## src/rtl/uart_pkg.sv

```systemverilog
// Shared UART definitions used by both the transmitter and the receiver.
package uart_pkg;

  localparam int DATA_BITS            = 8;
  localparam int CLKS_PER_BIT_DEFAULT = 16;

  typedef enum logic [1:0] {
    IDLE  = 2'd0,
    START = 2'd1,
    DATA  = 2'd2,
    STOP  = 2'd3
  } uart_state_t;

endpackage

```

## src/rtl/uart_sync.sv

```systemverilog
// Two-flop synchronizer for the asynchronous serial line; presets to the idle level.
module uart_sync (
  input  logic clk,
  input  logic rst,
  input  logic d,
  output logic q
);

  logic [1:0] sync_reg;

  always_ff @(posedge clk) begin
    if (rst) begin
      sync_reg <= 2'b11;
    end else begin
      sync_reg <= {sync_reg[0], d};
    end
  end

  assign q = sync_reg[1];

endmodule

```

## src/rtl/uart_rx.sv

```systemverilog
// UART receiver: 8N1 framing, start bit validated at its centre, data sampled at bit centres.
module uart_rx
  import uart_pkg::*;
#(
  parameter int CLKS_PER_BIT = CLKS_PER_BIT_DEFAULT
) (
  input  logic       clk,
  input  logic       rst,
  input  logic       rx,
  output logic [7:0] data_out,
  output logic       data_valid,
  output logic       frame_err,
  output logic       busy
);

  localparam int CNT_W = $clog2(CLKS_PER_BIT);
  localparam int IDX_W = $clog2(DATA_BITS);
  localparam logic [CNT_W-1:0] CNT_HALF = CNT_W'(CLKS_PER_BIT / 2 - 1);
  localparam logic [CNT_W-1:0] CNT_LAST = CNT_W'(CLKS_PER_BIT - 1);
  localparam logic [IDX_W-1:0] IDX_LAST = IDX_W'(DATA_BITS - 1);

  logic                 rx_s;
  logic                 rx_prev_reg;
  uart_state_t          state_reg, state_next;
  logic [CNT_W-1:0]     cnt_reg, cnt_next;
  logic [IDX_W-1:0]     idx_reg, idx_next;
  logic [DATA_BITS-1:0] shift_reg, shift_next;
  logic [DATA_BITS-1:0] data_out_reg, data_out_next;
  logic                 valid_reg, valid_next;
  logic                 err_reg, err_next;
  logic                 sample_data;

  uart_sync u_sync (
    .clk (clk),
    .rst (rst),
    .d   (rx),
    .q   (rx_s)
  );

  always_ff @(posedge clk) begin
    if (rst) begin
      state_reg    <= IDLE;
      cnt_reg      <= '0;
      idx_reg      <= '0;
      shift_reg    <= '0;
      data_out_reg <= '0;
      valid_reg    <= 1'b0;
      err_reg      <= 1'b0;
      rx_prev_reg  <= 1'b1;
    end else begin
      state_reg    <= state_next;
      cnt_reg      <= cnt_next;
      idx_reg      <= idx_next;
      shift_reg    <= shift_next;
      data_out_reg <= data_out_next;
      valid_reg    <= valid_next;
      err_reg      <= err_next;
      rx_prev_reg  <= rx_s;
    end
  end

  assign sample_data = (state_reg == DATA) && (cnt_reg == CNT_LAST);

  // Each shift-register bit loads only when its index is the one being sampled.
  generate
    for (genvar gi = 0; gi < DATA_BITS; gi++) begin : g_shift
      assign shift_next[gi] = (sample_data && (idx_reg == IDX_W'(gi))) ? rx_s : shift_reg[gi];
    end
  endgenerate

  always_comb begin
    state_next    = state_reg;
    cnt_next      = cnt_reg + CNT_W'(1);
    idx_next      = idx_reg;
    data_out_next = data_out_reg;
    valid_next    = 1'b0;
    err_next      = 1'b0;
    case (state_reg)
      IDLE: begin
        cnt_next = '0;
        // Edge rather than level, so a line stuck low cannot start a new frame.
        if (rx_prev_reg && !rx_s) begin
          state_next = START;
        end
      end
      START: begin
        if (cnt_reg == CNT_HALF) begin
          cnt_next   = '0;
          idx_next   = '0;
          state_next = rx_s ? IDLE : DATA;
        end
      end
      DATA: begin
        if (cnt_reg == CNT_LAST) begin
          cnt_next = '0;
          if (idx_reg == IDX_LAST) begin
            state_next = STOP;
          end else begin
            idx_next = idx_reg + IDX_W'(1);
          end
        end
      end
      STOP: begin
        if (cnt_reg == CNT_LAST) begin
          cnt_next   = '0;
          state_next = IDLE;
          if (rx_s) begin
            valid_next    = 1'b1;
            data_out_next = shift_reg;
          end else begin
            err_next = 1'b1;
          end
        end
      end
      default: begin
        state_next = IDLE;
        cnt_next   = '0;
      end
    endcase
  end

  always_comb begin
    busy       = (state_reg != IDLE);
    data_out   = data_out_reg;
    data_valid = valid_reg;
    frame_err  = err_reg;
  end

endmodule

```

## config.mk

```make
export PLATFORM = ihp-sg13g2
export DESIGN_NAME = uart_rx
export DESIGN_NICKNAME = d
export VERILOG_FILES = /design/src/rtl/uart_pkg.sv /design/src/rtl/uart_sync.sv /design/src/rtl/uart_rx.sv
export SDC_FILE = /design/constraint.sdc
export NUM_CORES = 1
export LEC_CHECK = 0
export BUFFER_PORTS_ARGS = -buffer_cell sg13g2_buf_1
export CORE_MARGIN = 25
export CORE_UTILIZATION = 61
export CTS_CLUSTER_DIAMETER = 60
export CTS_CLUSTER_SIZE = 8
export DETAILED_ROUTE_END_ITERATION = 10
export PLACE_DENSITY = 0.85
export SLEW_MARGIN = 0
export SYNTH_ARGS = -nofsm -noshare
export SYNTH_HDL_FRONTEND = slang
export SYNTH_SLANG_ARGS = --single-unit
```

## constraint.sdc

```tcl
create_clock -name clk -period 2.15 [get_ports clk]
set_clock_uncertainty 0.05 [all_clocks]
set_input_delay 0.215 -clock clk [delete_from_list [all_inputs] [get_ports clk]]
set_output_delay 0.215 -clock clk [all_outputs]
set_load 0.05 [all_outputs]
```

# Word-level counts from Yosys, hierarchy flattened
# Cells that the tools add are included.
[classes]
add_sub_neg = 2
multipliers = 0
div = 0
n_lt_le_gt_ge = 0
n_eq_ne = 18
shift = 0
n_mux = 16
bitwise = 2
reduce_logical = 20
[op_table]
columns = ["op", "n"]
rows = [
  ["$eq 3x3->1 const B", 4],
  ["$mux 2", 6],
  ["$pmux 4 s3", 1],
  ["$logic_and 1x1->1", 10],
  ["$mux 3", 3],
  ["$mux 4", 2],
  ["$ne 2x2->1 const B", 4],
  ["$pmux 2 s4", 1],
  ["$eq 3x2->1 const B", 2],
  ["$pmux 3 s2", 1],
  ["$reduce_and 5->1", 1],
  ["$add 4x1->4 const B", 1],
  ["$eq 2x2->1 const B", 2],
  ["$eq 4x3->1 const B", 1],
  ["$eq 4x4->1 const B", 1],
  ["$ne 2x1->1 const B", 2],
  ["$reduce_and 4->1", 1],
  ["$reduce_bool 2->1", 2],
  ["$add 3x1->3 const B", 1],
  ["$eq 3x1->1 const B", 1],
  ["$logic_not 3->1", 1],
  ["$reduce_and 3->1", 1],
  ["$reduce_or 3->1", 1],
  ["$eq 2x1->1 const B", 1],
  ["other kinds (5)", 7],
]
[totals]
reg_bits = 30
latch_bits = 0
ram_bits = 0
rom_bits = 0
output_inout_bits = 11
mem_count = 0

# Depth between registers and ports, before layout
# Gate-level depths: netlist of the first run.
[logic_depth]
word_depth = 4
depth_mapped = 5
depth_no_buf = 4

# Hierarchy
# From an unflattened synthesis of the first run, not the netlist that was laid out.
[hier_totals]
cells_unflattened = 137
hier_area_um2 = 2609.1
[modules_own_cells]
columns = ["mod", "n_inst", "cells_per_inst", "area_each_um2"]
rows = [
  ["uart_rx", 1, 132, 2485.7],
  ["uart_sync", 1, 5, 123.4],
]

# Worst setup path after synthesis of the first run
# No wires, ideal clock.
[synth_path]
path_type = "flip-flop to flip-flop"
start = "reg cnt_reg[3]"
end = "reg shift_reg[0]"
setup_ns = 0.122
arrival_ns = 0.955
t_required_ns = 1.978
setup_slack_ns = 1.023
path_stages_with_launch = 5
n_path_buf = 0
path_cell_list = "dfrbpq_1 nand4_1 nor3_2 and2_1 mux2_1"
[synth_via]
elab_chain_cells = 3
[synth_lines]
columns = ["item", "line_no", "text"]
rows = [
  ["start: declaration", "uart_rx.sv:25", "logic [CNT_W-1:0] cnt_reg, cnt_next;"],
  ["start signal: assignment", "uart_rx.sv:52", "cnt_reg <= cnt_next;"],
  ["$eq 4x4->1", "uart_rx.sv:62", "assign sample_data = (state_reg == DATA) && (cnt_reg == CNT_LAST);"],
  ["$logic_and 1x1->1", "uart_rx.sv:62", ""],
  ["$logic_and 1x1->1", "uart_rx.sv:67", "assign shift_next[gi] = (sample_data && (idx_reg == IDX_W'(gi))) ? rx_s : shift_reg[gi];"],
  ["end signal: assignment", "uart_rx.sv:54", "shift_reg <= shift_next;"],
  ["end: declaration", "uart_rx.sv:27", "logic [DATA_BITS-1:0] shift_reg, shift_next;"],
]
# No other way between the ends.
# A chain may end at the register's enable or synchronous reset.

# Final worst setup path of the first run
[layout_path]
start = "reg cnt_reg[3]"
end = "reg data_out_reg[0], in the netlist data_out[0]"
[layout_via]
elab_chain_cells = 2
[layout_lines]
columns = ["item", "line_no", "text"]
rows = [
  ["$eq 4x4->1", "uart_rx.sv:104", "if (cnt_reg == CNT_LAST) begin"],
  ["$reduce_and 3->1 (no source line)", "-", ""],
  ["end signal: assignment", "uart_rx.sv:55", "data_out_reg <= data_out_next;"],
  ["end: declaration", "uart_rx.sv:28", "logic [DATA_BITS-1:0] data_out_reg, data_out_next;"],
]
# No other way between the ends.

==> results of run 1 <==
path summary, 6_finish.rpt:
check / startpoint / endpoint / depth (start not counted)
setup / recovery: cnt_reg[3] / data_out[0] / 4
hold / removal: rx / u_sync.sync_reg[0] / 2
setup reg to reg: cnt_reg[3] / data_out[0] / 4
hold reg to reg: shift_reg[7] / data_out[7] / 2
cell usage after synthesis, types with 5 or more instances:
master | n | area share
a21oi_1 | 11 | 0.038
buf_1 | 7 | 0.020
dfrbpq_1 | 30 | 0.57
inv_1 | 5 | 0.010
mux2_1 | 5 | 0.035
nand2_1 | 18 | 0.050
nand2b_1 | 5 | 0.017
nand3_1 | 8 | 0.028
nand3b_1 | 5 | 0.024
nor2_1 | 11 | 0.031
nor2b_1 | 6 | 0.021
nor3_1 | 7 | 0.024
o21ai_1 | 10 | 0.035
power breakdown:
group | internal, W | switching, W | total [W]
Sequential | 0.000754 | 0.00000508 | 0.000759
Clock | 0.0000847 | 0.000120 | 0.000205
Combinational | 0.00000868 | 0.0000210 | 0.0000297
logic make-up (layout without fill, tap and decap cells):
logic type | count (synthesis) | after routing | share of synthesized area
mux | 5 | 5 | 0.0349
flops | 30 | 30 | 0.565
buf+inv | 13 | 37 | 0.0335
simple gates | 74 | 74 | 0.255
compound gates | 25 | 25 | 0.0921
other cells | 1 | 30 | 0.00279
xor+xnor | 3 | 3 | 0.0167
through the flow:
step | cell area, µm² | std cells | power [W]
6_report | 3000 | 204 | 0.000994
3_5_place_dp | 2900 | 193 | 0.000798
2_1_floorplan | 2810 | 180 | 0.000790
4_1_cts | 3000 | 204 | 0.000999
5_1_grt | 3000 | 204 | 0.00103
3_3_place_gp | 2900 | 193 | 0.000797
area by class of cell:
cell class	instances	area, µm²	area share
Sequential cell	30	1470	0.491
Clock buffer	9	81.6	0.0273
Clock inverter	2	10.9	0.00363
Tie cell	30	218	0.0727
Multi-Input combinational cell	107	1040	0.346
Timing Repair Buffer	21	152	0.0509
Inverter	5	27.2	0.00909
placed cells by master (no fill, tap or decap), types with 6 or more instances in the layout:
cell type	n
a21oi_1	11
nor2_1	11
nand3_1	8
buf_2	9
inv_1	7
dfrbpq_1	30
buf_1	21
o21ai_1	10
nor2b_1	6
nand2_1	18
nor3_1	7
tiehi	30
routing by layer:
metal | wire length, µm | part of all wire | up-vias | GRT usage
Metal1 | - | - | 617 | -
Metal5 | 6 | 0.0015 | - | 0
Metal2 | 2020 | 0.51 | 504 | 0.114
Metal3 | 1680 | 0.43 | 37 | 0.0652
Metal4 | 228 | 0.058 | 2 | 0
worst max-delay path: stages (launching register included):
cell and delay (ps):
dfrbpq_1 270, nand4_1 400, nor3_1 370, nand2_1 110
a21oi_1 80
==> metrics.cfg, run 1 <==
[clock_tree]
post-cts-setup-buffers=0
cts_buffers=9
h-tree-depth=3
worstSkewPairLatency_ps=220
cts_tree=done
clk_pin_slew_worst_paths_ps=50
cts_buffer_depth=2
cts_hold_buf=0
root_buffer=buf_2
clock-sinks=30
post_cts_resized=0

[run_status]
outcome=completed

[run]
timing.max_cap.violations=0

[routing]
drt_wl_total_mm=3.93
drt_iter0_markers=172
first_pass_iters=4
wire_per_inst_um=19.3
vias=1160
routed_via_density=5.69
drcViolationCount=0
detail-route-antenna-nets=0

[floorplanning]
die_y_um=115
nWellTaps=0
row_count=16
start_util=0.663
io_pins=14
die_w_um=115
die_area_mm2=0.0133
core-area_mm2=0.00392

[placed_design]
routabilityCongestion=0.466
hpwl_mm=3.07
dp_slack_ps=814
portBuffers=13

[power]
max-vdd-ir-drop_mv=2.92
p_per_area_mw_per_mm2=332
p_leak_nw=68.4

[timing]
finalHoldViolations=0
setup_viol=0
max_freq_mhz=710
rsz0062_at_grt=no
fin_ws_ps=742
slew_headroom=0.837
fin_tns_setup_ps=0
drv_fanout=0
period_share=0.655
report.final.slew_viol_count=0
worst_pin_slew_ps=409
fin_crit_ps=1410
whs_ps=116

[layout]
fin_util=0.764
fillers=177
drive_gt1_frac=0.0490
insertedDiodeCount=0
area_growth_pct=15.2
layout.nets=207

[synth]
synth_seq_cells=30
synth.avg_cell_area_um2=17.2
ys_warn_count=1
yosysSeqAreaShare=0.565
synth_cell_types=27
syn_inst=151
syn_area_mm2=0.00260
synth_flop_cell=dfrbpq_1

[setup_path]
r2r_slack_ps=740
worstPathArrival_ps=1450
crit_required_ps=2190
endpoint_kind=flop
worstSetupPathType=reg -> reg
worstSetupStartpointType=flop
crit_fanout=8

[global_routing]
overflow=0
grt_pass1_vias=1125
grt_pass1_wl_mm=6.51
grt_start_max_net_pins=9
grt_usage=0.0433
antenna_found_initial=0

[worst_hold_path]
hp-class=in -> reg

No activity file was read; power rests on OpenSTA's default activity.
==> run 2, diff against run 1 <==
--- a/config.mk
+++ b/config.mk
@@ -7,11 +7,11 @@
 export LEC_CHECK = 0
 export BUFFER_PORTS_ARGS = -buffer_cell sg13g2_buf_1
 export CORE_MARGIN = 25
-export CORE_UTILIZATION = 61
+export CORE_UTILIZATION = 57
 export CTS_CLUSTER_DIAMETER = 60
 export CTS_CLUSTER_SIZE = 8
 export DETAILED_ROUTE_END_ITERATION = 10
-export PLACE_DENSITY = 0.85
+export PLACE_DENSITY = 0.8
 export SLEW_MARGIN = 0
 export SYNTH_ARGS = -nofsm -noshare
 export SYNTH_HDL_FRONTEND = slang
==> constraint.sdc (replaced) <==
create_clock -name clk -period 1.45 [get_ports clk]
set_clock_uncertainty 0.05 [all_clocks]
set_input_delay 0.145 -clock clk [delete_from_list [all_inputs] [get_ports clk]]
set_output_delay 0.145 -clock clk [all_outputs]
set_load 0.05 [all_outputs]
==> metrics.cfg, run 2 (same netlist as run 1, synthesis figures left out) <==
[routing]
first_pass_iters=4  ; unchanged
drcViolationCount=0  ; unchanged
routed_via_density=5.54  ; -2.5%
detail-route-antenna-nets=0  ; unchanged
vias=1142  ; -1.6%
wire_per_inst_um=19.3  ; +0.26%
drt_iter0_markers=92  ; -47%
drt_wl_total_mm=3.98  ; +1.2%

[floorplanning]
nWellTaps=0  ; unchanged
start_util=0.606  ; -0.0570
die_area_mm2=0.0138  ; +4.0%
row_count=17  ; +1
die_w_um=118  ; +2.0%
die_y_um=118  ; +2.0%
core-area_mm2=0.00429  ; +9.4%
io_pins=14  ; unchanged

[clock_tree]
h-tree-depth=3  ; unchanged
clock-sinks=30  ; unchanged
post-cts-setup-buffers=0  ; unchanged
cts_tree=done
cts_buffers=9  ; unchanged
worstSkewPairLatency_ps=240  ; +20 ps
clk_pin_slew_worst_paths_ps=60  ; about the same
root_buffer=buf_2
post_cts_resized=0  ; unchanged
cts_hold_buf=0  ; unchanged
cts_buffer_depth=2  ; unchanged

[setup_path]
crit_fanout=8  ; unchanged
worstPathArrival_ps=1310  ; -140 ps
crit_required_ps=1510  ; -680 ps
worstSetupPathType=reg -> reg
r2r-start=cnt_reg[3]
worstSetupStartpointType=flop
endpoint_kind=flop
crit_path_start=cnt_reg[3]

[layout]
layout_common_cells=30 x dfrbpq_1, 30 x tiehi, 22 x buf_1
insertedDiodeCount=0  ; unchanged
fillers=212  ; +20%
drive_gt1_frac=0.0534  ; +0.00438
area_growth_pct=16.1
layout.nets=209  ; +0.97%

[run]
timing.max_cap.violations=0  ; unchanged

[timing]
setup_viol=0  ; unchanged
fin_crit_ps=1240  ; -165 ps
report.final.slew_viol_count=0  ; unchanged
fin_tns_setup_ps=0  ; unchanged
drv_fanout=0  ; unchanged
worst_pin_slew_ps=312  ; -96.2 ps
period_share=0.857  ; +0.202
max_freq_mhz=805  ; +13%
finalHoldViolations=0  ; unchanged
fin_ws_ps=207  ; -535 ps
slew_headroom=0.875  ; +0.0384
rsz0062_at_grt=no

[global_routing]
grt_usage=0.0442  ; +0.000904
grt_pass1_vias=1155  ; +2.7%
antenna_found_initial=0  ; unchanged
grt_pass1_wl_mm=6.65  ; +2.2%
overflow=0  ; unchanged
grt_start_max_net_pins=9  ; unchanged

[power]
p_leak_nw=88.9  ; +30%
sequentialPowerShare=0.762  ; -0.002
p_int_w=0.00126  ; +48%
max-vdd-ir-drop_mv=3.38  ; +16%
swShare=0.149  ; +0.00218
p_sw_w=0.000221  ; +51%
p_per_area_mw_per_mm2=490  ; +48%
pwr-share-clk=0.208  ; +0.002
combPwrFrac=0.030  ; about the same

[placed_design]
portBuffers=13  ; unchanged
dp_slack_ps=240  ; -574 ps
hpwl_mm=3.20  ; +4.4%
routabilityCongestion=0.494  ; +6.0%

[worst_hold_path]
hp-class=in -> reg
hp-start=rx

[run_status]
outcome=completed

==> run 2: cell count changes in the layout (fill, tap and decap cells not counted), sizes merged <==
cell | previous run | this run
buf | 30 | 32
==> run 2: through the flow <==
stage	hold slack [ps]	instance area, µm²	instances	total power, W	util
2_1_floorplan	200	2810	180	0.00117	-
3_5_place_dp	235	2920	195	0.00118	0.682
5_1_grt	7.49	3020	206	0.00153	0.704
6_report	26.6	3020	206	0.00148	0.704
3_3_place_gp	229	2920	195	0.00118	0.682
4_1_cts	20.9	3020	206	0.00148	0.704
==> run 2: power groups by stage <==
stage,Combinational (W),Clock [W],Sequential [W]
floorplan,0.0000331,0,0.00114
detailed placement,0.0000431,0,0.00114
finish,0.0000446,0.000307,0.00113
global placement,0.0000412,0,0.00114
global route,0.0000509,0.000351,0.00112
CTS,0.0000432,0.000316,0.00112
==> run 2: layout make-up <==
type	instances	area, µm²	area share
clock inverters	2	10.9	0.00361
repair buffers	23	174	0.0577
flip-flops and latches	30	1470	0.487
multi-input cells	107	1040	0.343
clock buffers	9	81.6	0.0271
inverters	5	27.2	0.00902
tie cells	30	218	0.0722
==> run 2: per-layer routing <==
layer   vias to the layer above  GRT usage  routed length, µm
Metal2                      503      0.106               2020
Metal5                        -          0                  0
Metal1                      621          -                  -
Metal3                       18     0.0725               1850
Metal4                        0    0.00269                112
==> run 2: worst paths after layout <==
path                        endpoint  slack, ps  cells past startpoint
setup / recovery         data_out[5]        210                      5
hold / removal    u_sync.sync_reg[0]         30                      2
hold reg to reg   u_sync.sync_reg[1]        250                      1
setup reg to reg         data_out[5]        210                      5
==> run 2: critical path, cell delays in order (launching register included) <==
cell	delay [ps]
dfrbpq_1	280
and4_1	220
nand4_1	280
buf_4	170
nand2_1	50
a21oi_1	60
==> run 3, diff against run 2 <==
--- a/config.mk
+++ b/config.mk
@@ -11,6 +11,7 @@
 export CTS_CLUSTER_DIAMETER = 60
 export CTS_CLUSTER_SIZE = 8
 export DETAILED_ROUTE_END_ITERATION = 10
+export MAX_ROUTING_LAYER = Metal4
 export PLACE_DENSITY = 0.8
 export SLEW_MARGIN = 0
 export SYNTH_ARGS = -nofsm -noshare
==> metrics.cfg, run 3 (same netlist as run 1, synthesis figures left out) <==
[clock_tree]
clock-sinks=30  ; unchanged
root_buffer=buf_2
cts_hold_buf=0  ; unchanged
post-cts-setup-buffers=0  ; unchanged
post_cts_resized=0  ; unchanged
cts_tree=done
cts_buffers=9  ; unchanged
clk_pin_slew_worst_paths_ps=60  ; about the same
cts_buffer_depth=2  ; unchanged
h-tree-depth=3  ; unchanged
worstSkewPairLatency_ps=240  ; about the same

[worst_hold_path]
hold_end=u_sync.sync_reg[0]
holdPathStages=2  ; unchanged
hp-class=in -> reg
hp-start=rx

[routing]
vias=1135  ; -0.61%
wl_metal3_mm=1.85  ; +0.11%
routed_via_density=5.51  ; -0.61%
wl_metal2_mm=2.02  ; -0.25%
first_pass_iters=4  ; unchanged
drcViolationCount=0  ; unchanged
wl_metal4_um=120  ; +7.1%
wire_per_inst_um=19.4  ; +0.15%
detail-route-antenna-nets=0  ; unchanged
drt_iter0_markers=101  ; +9.8%
drt_wl_total_mm=3.99  ; +0.15%
top_layer=Metal4

[setup_path]
r2r_end=data_out[5]
endpoint_kind=flop
crit_required_ps=1510  ; about the same
worstSetupPathType=reg -> reg
r2r_slack_ps=210  ; about the same
crit_fanout=8  ; unchanged
r2r-start=cnt_reg[3]
worstSetupStartpointType=flop
worstRegToRegCells=5  ; unchanged
worstPathArrival_ps=1300  ; about the same

[timing]
fin_crit_ps=1240  ; -1.28 ps
period_share=0.856  ; -0.000883
slew_headroom=0.876  ; about the same
report.final.slew_viol_count=0  ; unchanged
max_freq_mhz=806  ; +0.10%
fin_tns_setup_ps=0  ; unchanged
worst_pin_slew_ps=310  ; -1.98 ps
setup_viol=0  ; unchanged
rsz0062_at_grt=no
finalHoldViolations=0  ; unchanged
drv_fanout=0  ; unchanged

[global_routing]
grt_start_max_net_pins=9  ; unchanged
grt_pass1_wl_mm=6.68  ; +0.44%
grt_pass1_vias=1158  ; +0.26%
grt_usage=0.0614  ; +0.0172
overflow=0  ; unchanged
antenna_found_initial=0  ; unchanged

[power]
p_total_w=0.00148  ; about the same
combPwrFrac=0.030  ; about the same
max-vdd-ir-drop_mv=3.38  ; about the same
p_sw_w=0.000220  ; -0.39%
p_int_w=0.00126  ; about the same
p_per_area_mw_per_mm2=489  ; about the same
pwr-share-clk=0.208  ; about the same
p_leak_nw=88.9  ; unchanged
swShare=0.149  ; -0.000502
sequentialPowerShare=0.762  ; about the same

[floorplanning]
io_pins=14  ; unchanged
die_area_mm2=0.0138  ; unchanged
start_util=0.606  ; unchanged
core-area_mm2=0.00429  ; unchanged
nWellTaps=0  ; unchanged
die_w_um=118  ; unchanged
die_y_um=118  ; unchanged
row_count=17  ; unchanged

[placed_design]
post-place-cells=195  ; unchanged
routabilityCongestion=0.609  ; +23%
portBuffers=13  ; unchanged
hpwl_mm=3.20  ; unchanged
placedInstanceArea_mm2=0.00292  ; unchanged

[layout]
postLayoutCellArea_mm2=0.00302  ; unchanged
insertedDiodeCount=0  ; unchanged
fin_util=0.704  ; unchanged
fin_cells=206  ; unchanged
area_growth_pct=16.1  ; unchanged
layout.nets=209  ; unchanged
layout_common_cells=30 x dfrbpq_1, 30 x tiehi, 22 x buf_1
drive_gt1_frac=0.0534  ; unchanged

[run_status]
outcome=completed

[run]
timing.max_cap.violations=0  ; unchanged

==> run 3: metal layers <==
metal / vias to the layer above / GRT usage
Metal3: 20 / 0.0725
Metal4: 0 / 0.00269
Metal2: 493 / 0.106
Metal1: 622 / -
Metal5: - / -
==> run 3: metrics by stage <==
stage          hold WS [ps]  setup WS, ps
2_1_floorplan           200           323
3_3_place_gp            229           288
3_5_place_dp            235           240
4_1_cts                20.9           213
5_1_grt                7.49          88.3
6_report               26.2           209
==> run 3: cell type report <==
type	count	area, µm²
sequential	30	1470
inverter	5	27.2
clock buffer	9	81.6
timing repair buffer	23	174
tie	30	218
multi-input combinational	107	1040
fill	212	1270
clock inverter	2	10.9
==> run 3: worst max path at each step <==
stage	cells after the start	to	slack, ps	from
CTS	5	data_out[5]	210	cnt_reg[3]
global route	5	data_out[5]	90	cnt_reg[3]
global placement	5	data_out[1]	290	cnt_reg[3]
finish	5	data_out[5]	210	cnt_reg[3]
floorplan	4	shift_reg[0]	320	cnt_reg[3]
detailed placement	5	data_out[5]	240	cnt_reg[3]
==> run 3: critical path, cell delays in order, from the launching register on <==
cell and delay, ps:
dfrbpq_1 280, and4_1 220, nand4_1 280, buf_4 170
nand2_1 50, a21oi_1 60
==> run 3: power by group through the flow <==
stage | registers [W] | logic [W] | clock network (W)
final | 0.00113 | 0.0000447 | 0.000306
after global routing | 0.00112 | 0.0000509 | 0.000351
after CTS | 0.00112 | 0.0000432 | 0.000316
after detailed placement | 0.00114 | 0.0000431 | 0
after global placement | 0.00114 | 0.0000412 | 0
after floorplan | 0.00114 | 0.0000331 | 0
